<file path="src/rtl/interp_pkg.sv">
// Shared types and constants for the interpolator pixel feeder.
// Line geometry: 8 replicated leading samples, 16 body samples, 5 replicated trailing samples.
package interp_pkg;

  localparam int DATA_W     = 32;
  localparam int PRE_PAD    = 8;
  localparam int POST_PAD   = 5;
  localparam int LINE_BEATS = PRE_PAD + 16 + POST_PAD;
  localparam int TAP_OFFSET = 12;

  typedef enum logic [1:0] {
    IDLE  = 2'd0,
    RUN   = 2'd1,
    DRAIN = 2'd2
  } feeder_state_t;

  // Population count of up to four outstanding-read flags.
  function automatic logic [2:0] ones4(input logic [3:0] v);
    ones4 = 3'({2'b00, v[0]}) + 3'({2'b00, v[1]}) + 3'({2'b00, v[2]}) + 3'({2'b00, v[3]});
  endfunction

endpackage

</file>
<file path="src/rtl/interp_skid_fifo.sv">
// Skid FIFO of DEPTH entries behind a registered head slot.
// Entries shift toward slot 0, so the head data and valid come straight from flops.
module interp_skid_fifo #(
  parameter int WIDTH = 32,
  parameter int DEPTH = 2
) (
  input  logic             clock,
  input  logic             reset,
  input  logic             push,
  input  logic [WIDTH-1:0] push_data,
  input  logic             pop,
  output logic [WIDTH-1:0] head_data,
  output logic             head_valid,
  output logic [2:0]       count
);

  localparam int SLOTS = DEPTH + 1;

  logic [WIDTH-1:0] data_r [SLOTS];
  logic [WIDTH-1:0] data_s [SLOTS];
  logic [SLOTS-1:0] vld_r;
  logic [SLOTS-1:0] vld_s;
  logic [2:0]       cnt_r;
  logic [2:0]       cnt_s;
  logic [2:0]       wr_idx_s;

  // Next contents: shift on pop, then write the arriving sample behind the last live entry
  always_comb begin
    data_s   = data_r;
    vld_s    = vld_r;
    wr_idx_s = cnt_r;
    if (pop) begin
      for (int i = 0; i < SLOTS - 1; i++) begin
        data_s[i] = data_r[i+1];
        vld_s[i]  = vld_r[i+1];
      end
      vld_s[SLOTS-1] = 1'b0;
      wr_idx_s       = cnt_r - 3'd1;
    end else begin
      wr_idx_s = cnt_r;
    end
    for (int i = 0; i < SLOTS; i++) begin
      if (push && (wr_idx_s == 3'(i))) begin
        data_s[i] = push_data;
        vld_s[i]  = 1'b1;
      end else begin
        vld_s[i] = vld_s[i];
      end
    end
    cnt_s = cnt_r + 3'({2'b00, push}) - 3'({2'b00, pop});
  end

  // Storage and occupancy registers
  always_ff @(posedge clock) begin
    if (reset) begin
      for (int i = 0; i < SLOTS; i++) data_r[i] <= '0;
      vld_r <= '0;
      cnt_r <= 3'd0;
    end else begin
      data_r <= data_s;
      vld_r  <= vld_s;
      cnt_r  <= cnt_s;
    end
  end

  assign head_data  = data_r[0];
  assign head_valid = vld_r[0];
  assign count      = cnt_r;

endmodule

</file>
<file path="src/rtl/interp_pixel_feeder.sv">
// Read-side sequencer for the 8-tap interpolator: fetches a block line by line with
// edge replication and streams it through a skid FIFO, flagging valid tap windows.
module interp_pixel_feeder
  import interp_pkg::*;
#(
  parameter int ADDR_W  = 32,
  parameter int BLK_W   = 16,
  parameter int BLK_H   = 16,
  parameter int MEM_LAT = 1
) (
  input  logic              clock,
  input  logic              reset,
  input  logic              start,
  input  logic              mode,
  input  logic [ADDR_W-1:0] base_addr,
  output logic              mem_rd_en,
  output logic [ADDR_W-1:0] mem_addr,
  input  logic [DATA_W-1:0] mem_rdata,
  output logic [DATA_W-1:0] pix_out,
  output logic              pix_valid,
  input  logic              ready,
  output logic              tap_valid,
  output logic [3:0]        tap_pos,
  output logic [3:0]        line_idx,
  output logic              busy,
  output logic              done
);

  // Every issued read owns a storage slot until it leaves: head slot plus MEM_LAT+1 skid entries.
  localparam int CAP = MEM_LAT + 2;

  feeder_state_t      state_r, state_s;
  logic               mode_r;
  logic [ADDR_W-1:0]  base_r;
  logic [3:0]         rd_line_r;
  logic [4:0]         rd_k_r;
  logic               rd_en_r;
  logic [ADDR_W-1:0]  addr_r;
  logic [ADDR_W-1:0]  addr_s;
  logic [3:0]         col_s;
  logic [MEM_LAT-1:0] lat_sr_r;
  logic [2:0]         fifo_cnt_s;
  logic [2:0]         inflight_s;
  logic [3:0]         credit_s;
  logic               pop_s, push_s, issue_s, last_issue_s, drained_s, accept_s;
  logic [4:0]         beat_r;
  logic [3:0]         out_line_r;
  logic               tap_valid_r, busy_r, done_r;
  logic [3:0]         tap_pos_r, line_idx_r;

  function automatic logic [3:0] clamp_col(input logic [4:0] k);
    if (k < 5'(PRE_PAD))              clamp_col = 4'd0;
    else if (k >= 5'(PRE_PAD + BLK_W)) clamp_col = 4'(BLK_W - 1);
    else                               clamp_col = 4'(k - 5'(PRE_PAD));
  endfunction

  assign pop_s      = pix_valid & ready;
  assign push_s     = lat_sr_r[MEM_LAT-1];
  assign accept_s   = (state_r == IDLE) && start;
  assign inflight_s = ones4(4'({lat_sr_r, rd_en_r}));
  // Occupancy after this edge if nothing new is issued; pop frees a slot in the same cycle.
  assign credit_s   = {1'b0, fifo_cnt_s} - {3'b000, pop_s} + {1'b0, inflight_s};

  // Next state and read-issue decision
  always_comb begin
    state_s      = state_r;
    issue_s      = 1'b0;
    last_issue_s = 1'b0;
    drained_s    = (credit_s == 4'd0);
    case (state_r)
      IDLE: begin
        if (start) state_s = RUN;
        else       state_s = IDLE;
      end
      RUN: begin
        issue_s      = (credit_s < 4'(CAP));
        last_issue_s = issue_s && (rd_line_r == 4'(BLK_H - 1)) && (rd_k_r == 5'(LINE_BEATS - 1));
        if (last_issue_s) state_s = DRAIN;
        else              state_s = RUN;
      end
      DRAIN: begin
        if (drained_s) state_s = IDLE;
        else           state_s = DRAIN;
      end
      default: state_s = IDLE;
    endcase
  end

  // Address of the current read: rows walk columns in mode 0, columns walk rows in mode 1
  always_comb begin
    col_s = clamp_col(rd_k_r);
    if (mode_r) addr_s = base_r + (ADDR_W'(col_s) * ADDR_W'(BLK_W)) + ADDR_W'(rd_line_r);
    else        addr_s = base_r + (ADDR_W'(rd_line_r) * ADDR_W'(BLK_W)) + ADDR_W'(col_s);
  end

  // Control state, latched pass parameters, read counters and in-flight tracking
  always_ff @(posedge clock) begin
    if (reset) begin
      state_r   <= IDLE;
      mode_r    <= 1'b0;
      base_r    <= '0;
      rd_line_r <= 4'd0;
      rd_k_r    <= 5'd0;
      rd_en_r   <= 1'b0;
      addr_r    <= '0;
      lat_sr_r  <= '0;
      busy_r    <= 1'b0;
      done_r    <= 1'b0;
    end else begin
      state_r <= state_s;
      if (accept_s) begin
        mode_r    <= mode;
        base_r    <= base_addr;
        rd_line_r <= 4'd0;
        rd_k_r    <= 5'd0;
      end else if (issue_s) begin
        if (rd_k_r == 5'(LINE_BEATS - 1)) begin
          rd_k_r    <= 5'd0;
          rd_line_r <= rd_line_r + 4'd1;
        end else begin
          rd_k_r <= rd_k_r + 5'd1;
        end
      end
      rd_en_r <= issue_s;
      if (issue_s) addr_r <= addr_s;
      lat_sr_r[0] <= rd_en_r;
      for (int i = 1; i < MEM_LAT; i++) lat_sr_r[i] <= lat_sr_r[i-1];
      busy_r <= (state_s != IDLE);
      done_r <= (state_r == DRAIN) && drained_s;
    end
  end

  // Output-side beat counting and tap-window flags
  always_ff @(posedge clock) begin
    if (reset) begin
      beat_r      <= 5'd0;
      out_line_r  <= 4'd0;
      tap_valid_r <= 1'b0;
      tap_pos_r   <= 4'd0;
      line_idx_r  <= 4'd0;
    end else begin
      if (accept_s) begin
        beat_r     <= 5'd0;
        out_line_r <= 4'd0;
      end else if (pop_s) begin
        if (beat_r == 5'(LINE_BEATS - 1)) begin
          beat_r     <= 5'd0;
          out_line_r <= out_line_r + 4'd1;
        end else begin
          beat_r <= beat_r + 5'd1;
        end
      end
      tap_valid_r <= pop_s && (beat_r >= 5'(TAP_OFFSET)) && (beat_r < 5'(TAP_OFFSET + BLK_W));
      if (pop_s) line_idx_r <= out_line_r;
      if (pop_s && (beat_r >= 5'(TAP_OFFSET)) && (beat_r < 5'(TAP_OFFSET + BLK_W)))
        tap_pos_r <= 4'(beat_r - 5'(TAP_OFFSET));
    end
  end

  interp_skid_fifo #(
    .WIDTH (DATA_W),
    .DEPTH (MEM_LAT + 1)
  ) u_fifo (
    .clock      (clock),
    .reset      (reset),
    .push       (push_s),
    .push_data  (mem_rdata),
    .pop        (pop_s),
    .head_data  (pix_out),
    .head_valid (pix_valid),
    .count      (fifo_cnt_s)
  );

  assign mem_rd_en = rd_en_r;
  assign mem_addr  = addr_r;
  assign tap_valid = tap_valid_r;
  assign tap_pos   = tap_pos_r;
  assign line_idx  = line_idx_r;
  assign busy      = busy_r;
  assign done      = done_r;

endmodule

</file>
<file path="config.mk">
export PLATFORM = ihp-sg13g2
export DESIGN_NAME = interp_pixel_feeder
export DESIGN_NICKNAME = d
export VERILOG_FILES = /design/src/rtl/interp_pkg.sv /design/src/rtl/interp_skid_fifo.sv /design/src/rtl/interp_pixel_feeder.sv
export SDC_FILE = /design/constraint.sdc
export NUM_CORES = 1
export LEC_CHECK = 0
export BUFFER_PORTS_ARGS = -buffer_cell sg13g2_buf_4
export CAP_MARGIN = 25
export CORE_MARGIN = 24
export CORE_UTILIZATION = 45
export CTS_CLUSTER_SIZE = 8
export DETAILED_ROUTE_END_ITERATION = 6
export PLACE_DENSITY = 0.73
export SLEW_MARGIN = 5
export SYNTH_ARGS = -nofsm -noshare
export SYNTH_HDL_FRONTEND = slang
export SYNTH_SLANG_ARGS = --single-unit
</file>
<file path="constraint.sdc">
create_clock -name clock -period 2 [get_ports clock]
set_input_delay 0.1 -clock clock [delete_from_list [all_inputs] [get_ports clock]]
set_output_delay 0.1 -clock clock [all_outputs]
set_load 0.005 [all_outputs]
</file>
==> flow_metrics.py, run 1 <==
metrics = {
    "global_routing": {
        "grt_max_degree": 17,
        "grt_overflow": 0,
        "grt_pass1_wl_um": 64600,
        "grt_pass1_vias": 10109,
        "grt.total_usage_pct": 8.09,
        "antenna_found_initial": 0,
    },
    "sta": {
        "min_period_ns": 1.79,
        "fanout_violations": 1,
        "fin_setup_tns_ns": 0,
        "slew_viol_final": 0,
        "relSlewSlack_pct": 80.9,
        "final.setup.worst_slack_ns": 0.213,
        "rsz0062_at_grt": "no",
        "worstMarginPinSlew_ns": 0.478,
        "period_share_pct": 89.4,
        "hold_viol": 0,
        "finalSetupViolations": 0,
        "fin_skew_ns": 0.0282,
        "fmax_ghz": 0.559,
    },
    "run_status": {
        "outcome": "finished with violations",
        "violations": "fanout limit",
    },
    "floorplanning": {
        "core_um2": 43700,
        "n_tap_cell": 0,
        "die_w_um": 259,
        "die-area_um2": 66800,
        "row_count": 55,
        "start_util_pct": 45.6,
        "io_pins": 146,
        "die_h_um": 259,
    },
    "min_path": {
        "whs_endpoint": "base_r[4]$_SDFFE_PP0P_",
        "holdCritPathClass": "input port to flip-flop",
        "hold_path_depth": 3,
        "min-delay-start": "reset",
    },
    "cts": {
        "cts_tree": "done",
        "h-tree-depth": 5,
        "cts_buffer_depth": 3,
        "path_clk_slew_ns": 0.03,
        "clock_sinks": 200,
        "cts_buffers": 49,
        "cts_root_buf": "buf_8",
        "clock_latency_ns": 0.39,
    },
    "layout": {
        "final_cells": 1807,
        "finalNetCount": 1870,
        "drive_gt1_share_pct": 12.5,
        "num_antenna_cells": 0,
        "seq_area_um2": 9800,
        "multi_input_area_um2": 8610,
        "syn_to_final_growth_pct": 29.8,
        "nFillCells": 2323,
    },
    "placed_design": {
        "dp.cells": 1681,
        "dp_hpwl_um": 31800,
        "globalplace.congestion": 0.495,
        "port_buffers": 145,
        "pre_cts_ws_ns": 0.177,
    },
    "setup_path": {
        "cpPeakStageDelay_ns": 0.24,
        "cp.buffers_inverters": 2,
        "cpLargestDelayFamily": "simple AND/OR/NAND/NOR gates",
        "worstPathArrival_ns": 2.03,
        "crit_path_end_kind": "flip-flop",
        "cp-start-kind": "flip-flop",
        "cp.required_ns": 2.24,
        "criticalPathCategory": "flip-flop to flip-flop",
        "r2r_end": "mem_addr[20]$_SDFFE_PP0P_",
        "cp_max_fo": 8,
        "rr_startpoint": "rd_k_r[4]$_SDFFE_PP0P_",
        "crit_chain": "buf_1 > nor2_2 > a221oi_1 > a221oi_1 > nand2b_2 > buf_1 > nor4_1 > xnor2_1 > a21oi_1",
        "reg2reg_slack_ns": 0.21,
        "reg2reg_depth": 9,
        "slowest_stage": "dfrbpq_1",
    },
    "yosys": {
        "yosysMostFrequentCell": "nand2_1",
        "netlist-cell-type-count": 37,
        "synthCells": 1345,
        "synth_comb_area_leader": "simple AND/OR/NAND/NOR gates",
        "ys_seq_area_share_pct": 49.1,
        "yosys.area_share.simple_pct": 24.6,
        "synthXorXnorAreaFrac_pct": 3.93,
        "synth_top_area_cell": "dfrbpq_1",
        "synth_commonest_cells": "nand2_1 (320), dfrbpq_1 (200), a21oi_1 (188)",
        "ys_seq_elements": 200,
        "yosys_warnings": 1,
        "synth.area.mux_share_pct": 0.182,
        "syn_area_um2": 19900,
        "synth-compound-area-share_pct": 14.4,
        "synth_top_area_share_pct": 49.1,
        "ys.flop_type": "dfrbpq_1",
        "synthTopCellsByArea": "dfrbpq_1 (49%), nand2_1 (12%), a21oi_1 (8.6%)",
        "synth.avg_cell_area_um2": 14.8,
    },
    "run": {
        "cap_violations": 0,
    },
    "drt": {
        "wl_metal2_um": 22900,
        "routed_via_density": 5.57,
        "drtPass1Iterations": 5,
        "metal3_length_um": 17000,
        "wl_um": 41400,
        "drc": 0,
        "routedWlPerCell_um": 22.9,
        "postRouteAntennaNets": 0,
        "route.vias.total": 10063,
        "wl_metal4_um": 1450,
        "drt_iter0_markers": 572,
    },
    "power_and_ir_drop": {
        "peakVddDrop_mv": 8.87,
        "p_leak_nw": 1280,
        "powerDensity_nw_per_um2": 383,
        "finalPower_mw": 9.92,
    },
}
## cells by family after synthesis
logic type      count (synthesis)
xor+xnor                       54
simple gates                  605
mux                             2
other cells                     1
buf+inv                       177
compound gates                306
flops                         200
## state kept, by name, indices dropped and copies added (netlist names), 2 cells and up
register,count
u_fifo.data_r,64
base_r,32
mem_addr,32
u_fifo.head_data,32
beat_r,5
rd_k_r,5
line_idx,4
out_line_r,4
rd_line_r,4
tap_pos,4
u_fifo.count,3
u_fifo.vld_r,3
state_r,2
## worst reg2reg max path: stages (launching register included)
cell and delay [ns]:
dfrbpq_1 0.24, buf_1 0.19, nor2_2 0.12, a221oi_1 0.16, a221oi_1 0.15, nand2b_2 0.20
buf_1 0.17, nor4_1 0.19, xnor2_1 0.14, a21oi_1 0.07
## cell usage in the layout, fill, tap and decap left out, drive strengths merged
cell | synthesis | final
nor3 | 25 | 25
nand3 | 56 | 56
dlygate4sd3 | 0 | 68
tiehi | 1 | 200
nor2 | 112 | 112
or2 | 15 | 15
inv | 25 | 33
dfrbpq | 200 | 200
or4 | 2 | 2
xnor2 | 42 | 42
a221oi | 11 | 11
nor2b | 8 | 8
mux2 | 2 | 2
xor2 | 12 | 12
nor4 | 20 | 20
and4 | 3 | 3
a21o | 7 | 7
a21oi | 188 | 188
and2 | 15 | 15
and3 | 2 | 2
nand3b | 3 | 3
nand2 | 320 | 320
nand4 | 14 | 14
a22oi | 8 | 8
o21ai | 92 | 92
or3 | 4 | 4
buf | 151 | 339
nand2b | 6 | 6
## layer usage
layer | up-vias | share of wire (%) | global-route usage [%]
Metal2 | 4474 | 55 | 21.0
Metal5 | - | 0.012 | 0
Metal4 | 2 | 3.5 | 0.0786
Metal3 | 258 | 41 | 12.2
Metal1 | 5329 | - | -
## through the flow
stage / util (%) / instance area [um2] / hold slack, ns
final: 59.2 / 25900 / 0.257
after global routing: 59.2 / 25900 / 0.179
after CTS: 59.2 / 25900 / 0.242
after detailed placement: 53.1 / 23200 / 0.264
after global placement: 53.1 / 23200 / 0.258
after floorplan: - / 21400 / 0.206
## report_power, final
part	internal [mW]	total, mW	switching (mW)
clock network	2.39	3.64	1.25
registers	5.57	5.64	0.0713
logic	0.314	0.644	0.330
## worst max path at each step
stage / from / to / slack [ns] / cells past startpoint
floorplan: base_r[10]$_SDFFE_PP0P_ / mem_addr[30]$_SDFFE_PP0P_ / 0.45 / 12
global placement: rd_k_r[3]$_SDFFE_PP0P_ / mem_addr[28]$_SDFFE_PP0P_ / 0.21 / 11
detailed placement: rd_k_r[3]$_SDFFE_PP0P_ / mem_addr[28]$_SDFFE_PP0P_ / 0.18 / 11
CTS: rd_line_r[0]$_SDFFE_PP0P_ / mem_addr[11]$_SDFFE_PP0P_ / 0.15 / 9
global route: u_fifo.vld_r[0]$_SDFFE_PP0P_ / u_fifo.head_data[7]$_SDFFE_PP0P_ / 0.01 / 10
finish: rd_k_r[4]$_SDFFE_PP0P_ / mem_addr[20]$_SDFFE_PP0P_ / 0.21 / 9
## layout make-up
| class | count | area share (%) |
|---|---|---|
| inverters | 25 | 0.526 |
| clock inverters | 8 | 0.168 |
| clock buffers | 49 | 5.81 |
| repair buffers | 358 | 16.7 |
| tie cells | 200 | 5.61 |
| multi-input cells | 967 | 33.3 |
| flip-flops and latches | 200 | 37.9 |
## what timing repair did
item                                    4_1_cts  5_1_grt
gates resized for setup                       0        4
hold endpoints to repair                    131        0
hold buffers                                 68        0
endpoints found under the setup margin        0       20
setup buffers                                 0        1
Note: power is estimated with default switching activity, not from simulation.
==> inputs of run 2 (changes only) <==
--- a/config.mk
+++ b/config.mk
@@ -13,3 +13,3 @@
 export DETAILED_ROUTE_END_ITERATION = 6
-export PLACE_DENSITY = 0.73
+export PLACE_DENSITY = 0.77
 export SLEW_MARGIN = 5
--- a/constraint.sdc
+++ b/constraint.sdc
@@ -3,2 +3,2 @@
 set_output_delay 0.1 -clock clock [all_outputs]
-set_load 0.005 [all_outputs]
+set_load 0.05 [all_outputs]
==> run 2 against run 1 <==
Against the previous run: the flow still finishes with violations (fanout limit); largest cell class unchanged; fmax is 3.9% lower; total power is 0.91% higher; final area is 0.31% lower; routed wire length is 0.83% lower; highest routed layer unchanged.
==> flow_metrics.py, run 2 (synthesis gave the netlist of run 1 again) <==
metrics = {
    "placed_design": {
        "dp_hpwl_um": 31700,
        "post_dp_cell_area_um2": 23100,
        "pre_cts_ws_ns": 0.174,
        "dp.cells": 1674,
        "globalplace.congestion": 0.494,
        "port_buffers": 145,
    },
    "sta": {
        "whs_ns": 0.0379,
        "hold_viol": 0,
        "finalSetupViolations": 0,
        "relSlewSlack_pct": 79.9,
        "min_period_ns": 1.86,
        "fin_skew_ns": 0.0125,
        "fin_setup_tns_ns": 0,
        "period_share_pct": 93.0,
        "final.setup.worst_slack_ns": 0.140,
        "fanout_violations": 1,
        "slew_viol_final": 0,
        "fmax_ghz": 0.538,
        "worstMarginPinSlew_ns": 0.504,
        "rsz0062_at_grt": "no",
    },
    "run": {
        "cap_violations": 0,
    },
    "global_routing": {
        "antenna_found_initial": 0,
        "grt_pass1_wl_um": 64200,
        "grt_pass1_vias": 9966,
        "metal3_usage_pct": 11.9,
        "grt.busiest_layer": "Metal2",
        "grt_overflow": 0,
        "grt.total_usage_pct": 8.05,
        "grtUsagemetal4_pct": 0.262,
        "grt_use_metal2_pct": 21.0,
        "grt_max_degree": 17,
    },
    "layout": {
        "finalNetCount": 1862,
        "nFillCells": 2291,
        "postLayoutCoreUtil_pct": 59.0,
        "final_common_cell": "nand2_1",
        "mostFrequentLayoutCells": "nand2_1 (320), dfrbpq_1 (200), tiehi (200)",
        "drive_gt1_share_pct": 12.2,
        "largest_reg_flops": 64,
        "multi_input_area_um2": 8610,
        "final_cells": 1799,
        "seq_area_um2": 9800,
        "final_area_um2": 25800,
        "syn_to_final_growth_pct": 29.4,
        "num_antenna_cells": 0,
        "regMostFlops": "u_fifo.data_r",
    },
    "run_status": {
        "outcome": "finished with violations",
        "violations": "fanout limit",
    },
    "cts": {
        "clock_sinks": 200,
        "cts_tree": "done",
        "cts_root_buf": "buf_8",
        "h-tree-depth": 5,
        "cts_buffer_depth": 3,
        "cts_buffers": 49,
        "path_clk_slew_ns": 0.03,
        "clock_latency_ns": 0.38,
    },
    "setup_path": {
        "slowest_stage": "dfrbpq_1",
        "cp_max_fo": 8,
        "worstPathArrival_ns": 2.10,
        "cpLargestDelayFamily": "compound AO/OA/AOI/OAI gates",
        "critPathLaunch": "rd_line_r[0]$_SDFFE_PP0P_",
        "crit_path_end_kind": "flip-flop",
        "cp.buffers_inverters": 1,
        "cpPeakStageDelay_ns": 0.25,
        "cp.required_ns": 2.24,
        "crit_chain": "a22oi_1 > o21ai_1 > a21o_1 > a221oi_1 > nand2b_2 > buf_1 > nor4_1 > xnor2_1 > a21oi_1",
        "criticalPathCategory": "flip-flop to flip-flop",
        "rr_startpoint": "rd_line_r[0]$_SDFFE_PP0P_",
        "cp-start-kind": "flip-flop",
    },
    "power_and_ir_drop": {
        "finalPower_mw": 10.0,
        "peakVddDrop_mv": 9.05,
        "p_leak_nw": 1290,
        "powerDensity_nw_per_um2": 388,
    },
    "floorplanning": {
        "core_um2": 43700,
        "die_h_um": 259,
        "n_tap_cell": 0,
        "die-area_um2": 66800,
        "die_w_um": 259,
        "start_util_pct": 45.6,
        "row_count": 55,
        "io_pins": 146,
    },
    "drt": {
        "drtPass1Iterations": 4,
        "routed_via_density": 5.54,
        "route.vias.total": 9969,
        "drt_iter0_markers": 595,
        "routedWlPerCell_um": 22.8,
        "postRouteAntennaNets": 0,
        "drc": 0,
        "wl_um": 41000,
    },
    "min_path": {
        "min-delay-start": "start",
        "holdCritPathClass": "input port to flip-flop",
    },
}
run 2: cell types whose count changed in the layout (fill, tap and decap cells not counted), sizes merged:
| cell | previous run | this run |
|---|---|---|
| dlygate4sd3 | 68 | 67 |
| buf | 339 | 332 |
run 2: report_power, final:
group          switching [mW]  total [mW]  internal, mW
Sequential             0.0701        5.64          5.57
Combinational           0.442       0.758         0.316
Clock                    1.23        3.62          2.39
Total                    1.74        10.0          8.27
run 2: layout make-up:
type	instances	share of cell area, %
multi-input cells	967	33.4
flip-flops and latches	200	38.0
repair buffers	350	16.5
clock buffers	49	5.83
tie cells	200	5.63
inverters	25	0.528
clock inverters	8	0.169
run 2: worst reg2reg max path, stage delays in order (launching register included):
cell      delay, ns
dfrbpq_1       0.25
a22oi_1        0.13
o21ai_1        0.25
a21o_1         0.19
a221oi_1       0.12
nand2b_2       0.20
buf_1          0.17
nor4_1         0.18
xnor2_1        0.14
a21oi_1        0.10
run 2: what timing repair did:
action	4_1_cts	5_1_grt
resized for setup	0	1
hold endpoints to repair	130	0
setup buffers	0	1
hold buffers	67	0
endpoints found under the setup margin	0	3
run 2: worst paths after layout:
path / to / slack (ns) / depth (start not counted)
worst max-delay path: mem_addr[18]$_SDFFE_PP0P_ / 0.14 / 9
worst max register to register: mem_addr[18]$_SDFFE_PP0P_ / 0.14 / 9
worst min register to register: u_fifo.data_r[10]$_SDFFE_PP0P_ / 0.30 / 2
worst min-delay path: state_r[0]$_SDFF_PP0_ / 0.04 / 4
run 2: per-layer routing:
layer   wire (um)  vias to the layer above
Metal1          -                     5307
Metal3      16700                      215
Metal4       1470                        5
Metal5         27                        -
Metal2      22900                     4442
==> inputs of run 3 (changes only) <==
- CORE_UTILIZATION: 45 -> 26
- PLACE_DENSITY: 0.77 -> 0.53
==> run 3 against run 2 <==
Against the previous run: the flow still finishes with violations (fanout limit); via count fell by 2.9%; clock skew fell by 0.0043 ns; core utilization fell by 25 points; sequential share of layout area barely moved; combinational power fell by 0.7%; die area rose by 58%; final cell count rose by 0.28%; register-to-register slack improved by 0.06 ns; largest power group unchanged.
==> flow_metrics.py, run 3 (synthesis gave the netlist of run 1 again) <==
metrics = {
    "floorplanning": {
        "die_w_um": 325,
        "die_h_um": 325,
        "die-area_um2": 106000,
        "io_pins": 146,
        "row_count": 72,
        "start_util_pct": 26.5,
        "core_um2": 75200,
        "n_tap_cell": 0,
    },
    "cts": {
        "clock_sinks": 200,
        "cts_tree": "done",
        "post_cts_resized": 0,
        "cts_buffers": 49,
        "cts_root_buf": "buf_8",
        "path_clk_slew_ns": 0.04,
        "clock_latency_ns": 0.38,
        "h-tree-depth": 5,
        "cts_buffer_depth": 3,
    },
    "run_status": {
        "violations": "fanout limit",
        "outcome": "finished with violations",
    },
    "drt": {
        "routedWlPerCell_um": 24.0,
        "metal3_length_um": 19500,
        "postRouteAntennaNets": 0,
        "wl_um": 43300,
        "drtPass1Iterations": 4,
        "drt_iter0_markers": 396,
        "routed_via_density": 5.36,
        "wl_metal2_um": 23400,
        "wl_metal4_um": 387,
        "route.vias.total": 9675,
        "drc": 0,
    },
    "setup_path": {
        "cp-start-kind": "flip-flop",
        "rr_startpoint": "rd_k_r[4]$_SDFFE_PP0P_",
        "reg2reg_depth": 9,
        "reg2reg_slack_ns": 0.20,
        "cp_max_fo": 8,
        "crit_path_end_kind": "flip-flop",
        "r2r_end": "mem_addr[28]$_SDFFE_PP0P_",
        "criticalPathCategory": "flip-flop to flip-flop",
        "worstPathArrival_ns": 2.05,
        "cp.required_ns": 2.25,
    },
    "global_routing": {
        "metal3_usage_pct": 8.80,
        "grt_pass1_vias": 10000,
        "grt_pass1_wl_um": 67400,
        "antenna_found_initial": 0,
        "grt_overflow": 0,
        "grt.busiest_layer": "Metal2",
        "grt.total_usage_pct": 5.36,
        "grtUsagemetal4_pct": 0,
        "grt_max_degree": 17,
        "grt_use_metal2_pct": 13.1,
    },
    "run": {
        "cap_violations": 0,
    },
    "sta": {
        "worstMarginPinSlew_ns": 0.452,
        "period_share_pct": 90.0,
        "whs_ns": 0.241,
        "finalSetupViolations": 0,
        "fmax_ghz": 0.555,
        "relSlewSlack_pct": 82.0,
        "rsz0062_at_grt": "no",
        "slew_viol_final": 0,
        "fanout_violations": 1,
        "hold_viol": 0,
        "fin_skew_ns": 0.00815,
        "min_period_ns": 1.80,
        "fin_setup_tns_ns": 0,
    },
    "layout": {
        "nFillCells": 4962,
        "syn_to_final_growth_pct": 29.5,
        "finalNetCount": 1867,
        "largest_reg_flops": 64,
        "num_antenna_cells": 0,
        "final_common_cell": "nand2_1",
        "drive_gt1_share_pct": 12.1,
        "regMostFlops": "u_fifo.data_r",
        "mostFrequentLayoutCells": "nand2_1 (320), dfrbpq_1 (200), tiehi (200)",
    },
    "min_path": {
        "min-delay-start": "reset",
        "holdCritPathClass": "input port to flip-flop",
        "hold_path_depth": 3,
        "whs_endpoint": "base_r[2]$_SDFFE_PP0P_",
    },
    "power_and_ir_drop": {
        "peakVddDrop_mv": 12.4,
        "powerDensity_nw_per_um2": 390,
        "p_leak_nw": 3210,
    },
    "placed_design": {
        "globalplace.congestion": 0.502,
        "port_buffers": 145,
        "dp_hpwl_um": 34100,
    },
}
==> run 3: changes by cell type in the layout (fill, tap and decap cells not counted), sizes merged <==
cell         delta
dlygate4sd3     +1
buf             +4
==> run 3: report_power, final <==
part	internal [mW]	switching [mW]	total [mW]
sequential	5.56	0.0713	5.64
combinational	0.316	0.436	0.753
clock	2.39	1.30	3.69
==> run 3: timing repair <==
action / 4_1_cts / 5_1_grt
hold buffers: 68 / 0
setup buffers: 0 / 0
hold endpoints to repair: 131 / 0
==> run 3: critical path, cell delays in order, from the launching register on <==
cell and delay [ns]:
dfrbpq_1 0.24, buf_1 0.19, nor2_2 0.12, a221oi_1 0.16, a221oi_1 0.14, nand2b_1 0.24
buf_1 0.19, nor4_1 0.18, xnor2_1 0.13, a21oi_1 0.07
==> run 3: how the worst max path moves through the flow <==
| stage | from | end | slack, ns | cells after the start |
|---|---|---|---|---|
| after floorplan | base_r[10]$_SDFFE_PP0P_ | mem_addr[30]$_SDFFE_PP0P_ | 0.45 | 12 |
| after global placement | rd_k_r[4]$_SDFFE_PP0P_ | mem_addr[28]$_SDFFE_PP0P_ | 0.25 | 9 |
| after detailed placement | rd_k_r[4]$_SDFFE_PP0P_ | mem_addr[28]$_SDFFE_PP0P_ | 0.20 | 9 |
| after CTS | rd_k_r[4]$_SDFFE_PP0P_ | mem_addr[28]$_SDFFE_PP0P_ | 0.18 | 9 |
| after global routing | rd_k_r[4]$_SDFFE_PP0P_ | mem_addr[20]$_SDFFE_PP0P_ | 0.06 | 9 |
| final | rd_k_r[4]$_SDFFE_PP0P_ | mem_addr[28]$_SDFFE_PP0P_ | 0.20 | 9 |
==> run 3: through the flow <==
step / utilization [%] / std cells / power [mW] / setup WS, ns / instance area (um2)
after floorplan: - / 1544 / 6.08 / 0.450 / 21400
after global placement: 30.8 / 1679 / 6.36 / 0.248 / 23200
after detailed placement: 30.8 / 1679 / 6.36 / 0.201 / 23200
after CTS: 34.3 / 1804 / 10.2 / 0.180 / 25800
after global routing: 34.3 / 1804 / 10.4 / 0.0576 / 25800
final: 34.3 / 1804 / 10.1 / 0.199 / 25800
==> run 3: final cells by class <==
cell class | instances | area, um2 | share of cell area (%)
clock buffer | 49 | 1500 | 5.82
clock inverter | 8 | 43.5 | 0.169
inverter | 25 | 136 | 0.527
multi-input combinational | 967 | 8600 | 33.3
sequential | 200 | 9800 | 37.9
tie | 200 | 1450 | 5.62
timing repair buffer | 355 | 4290 | 16.6
==> run 3: metal layers <==
layer   vias up  part of all wire, %
Metal1     5320                    -
Metal2     4273                   54
Metal3       82                   45
Metal4        0                 0.89
Metal5        -                    0
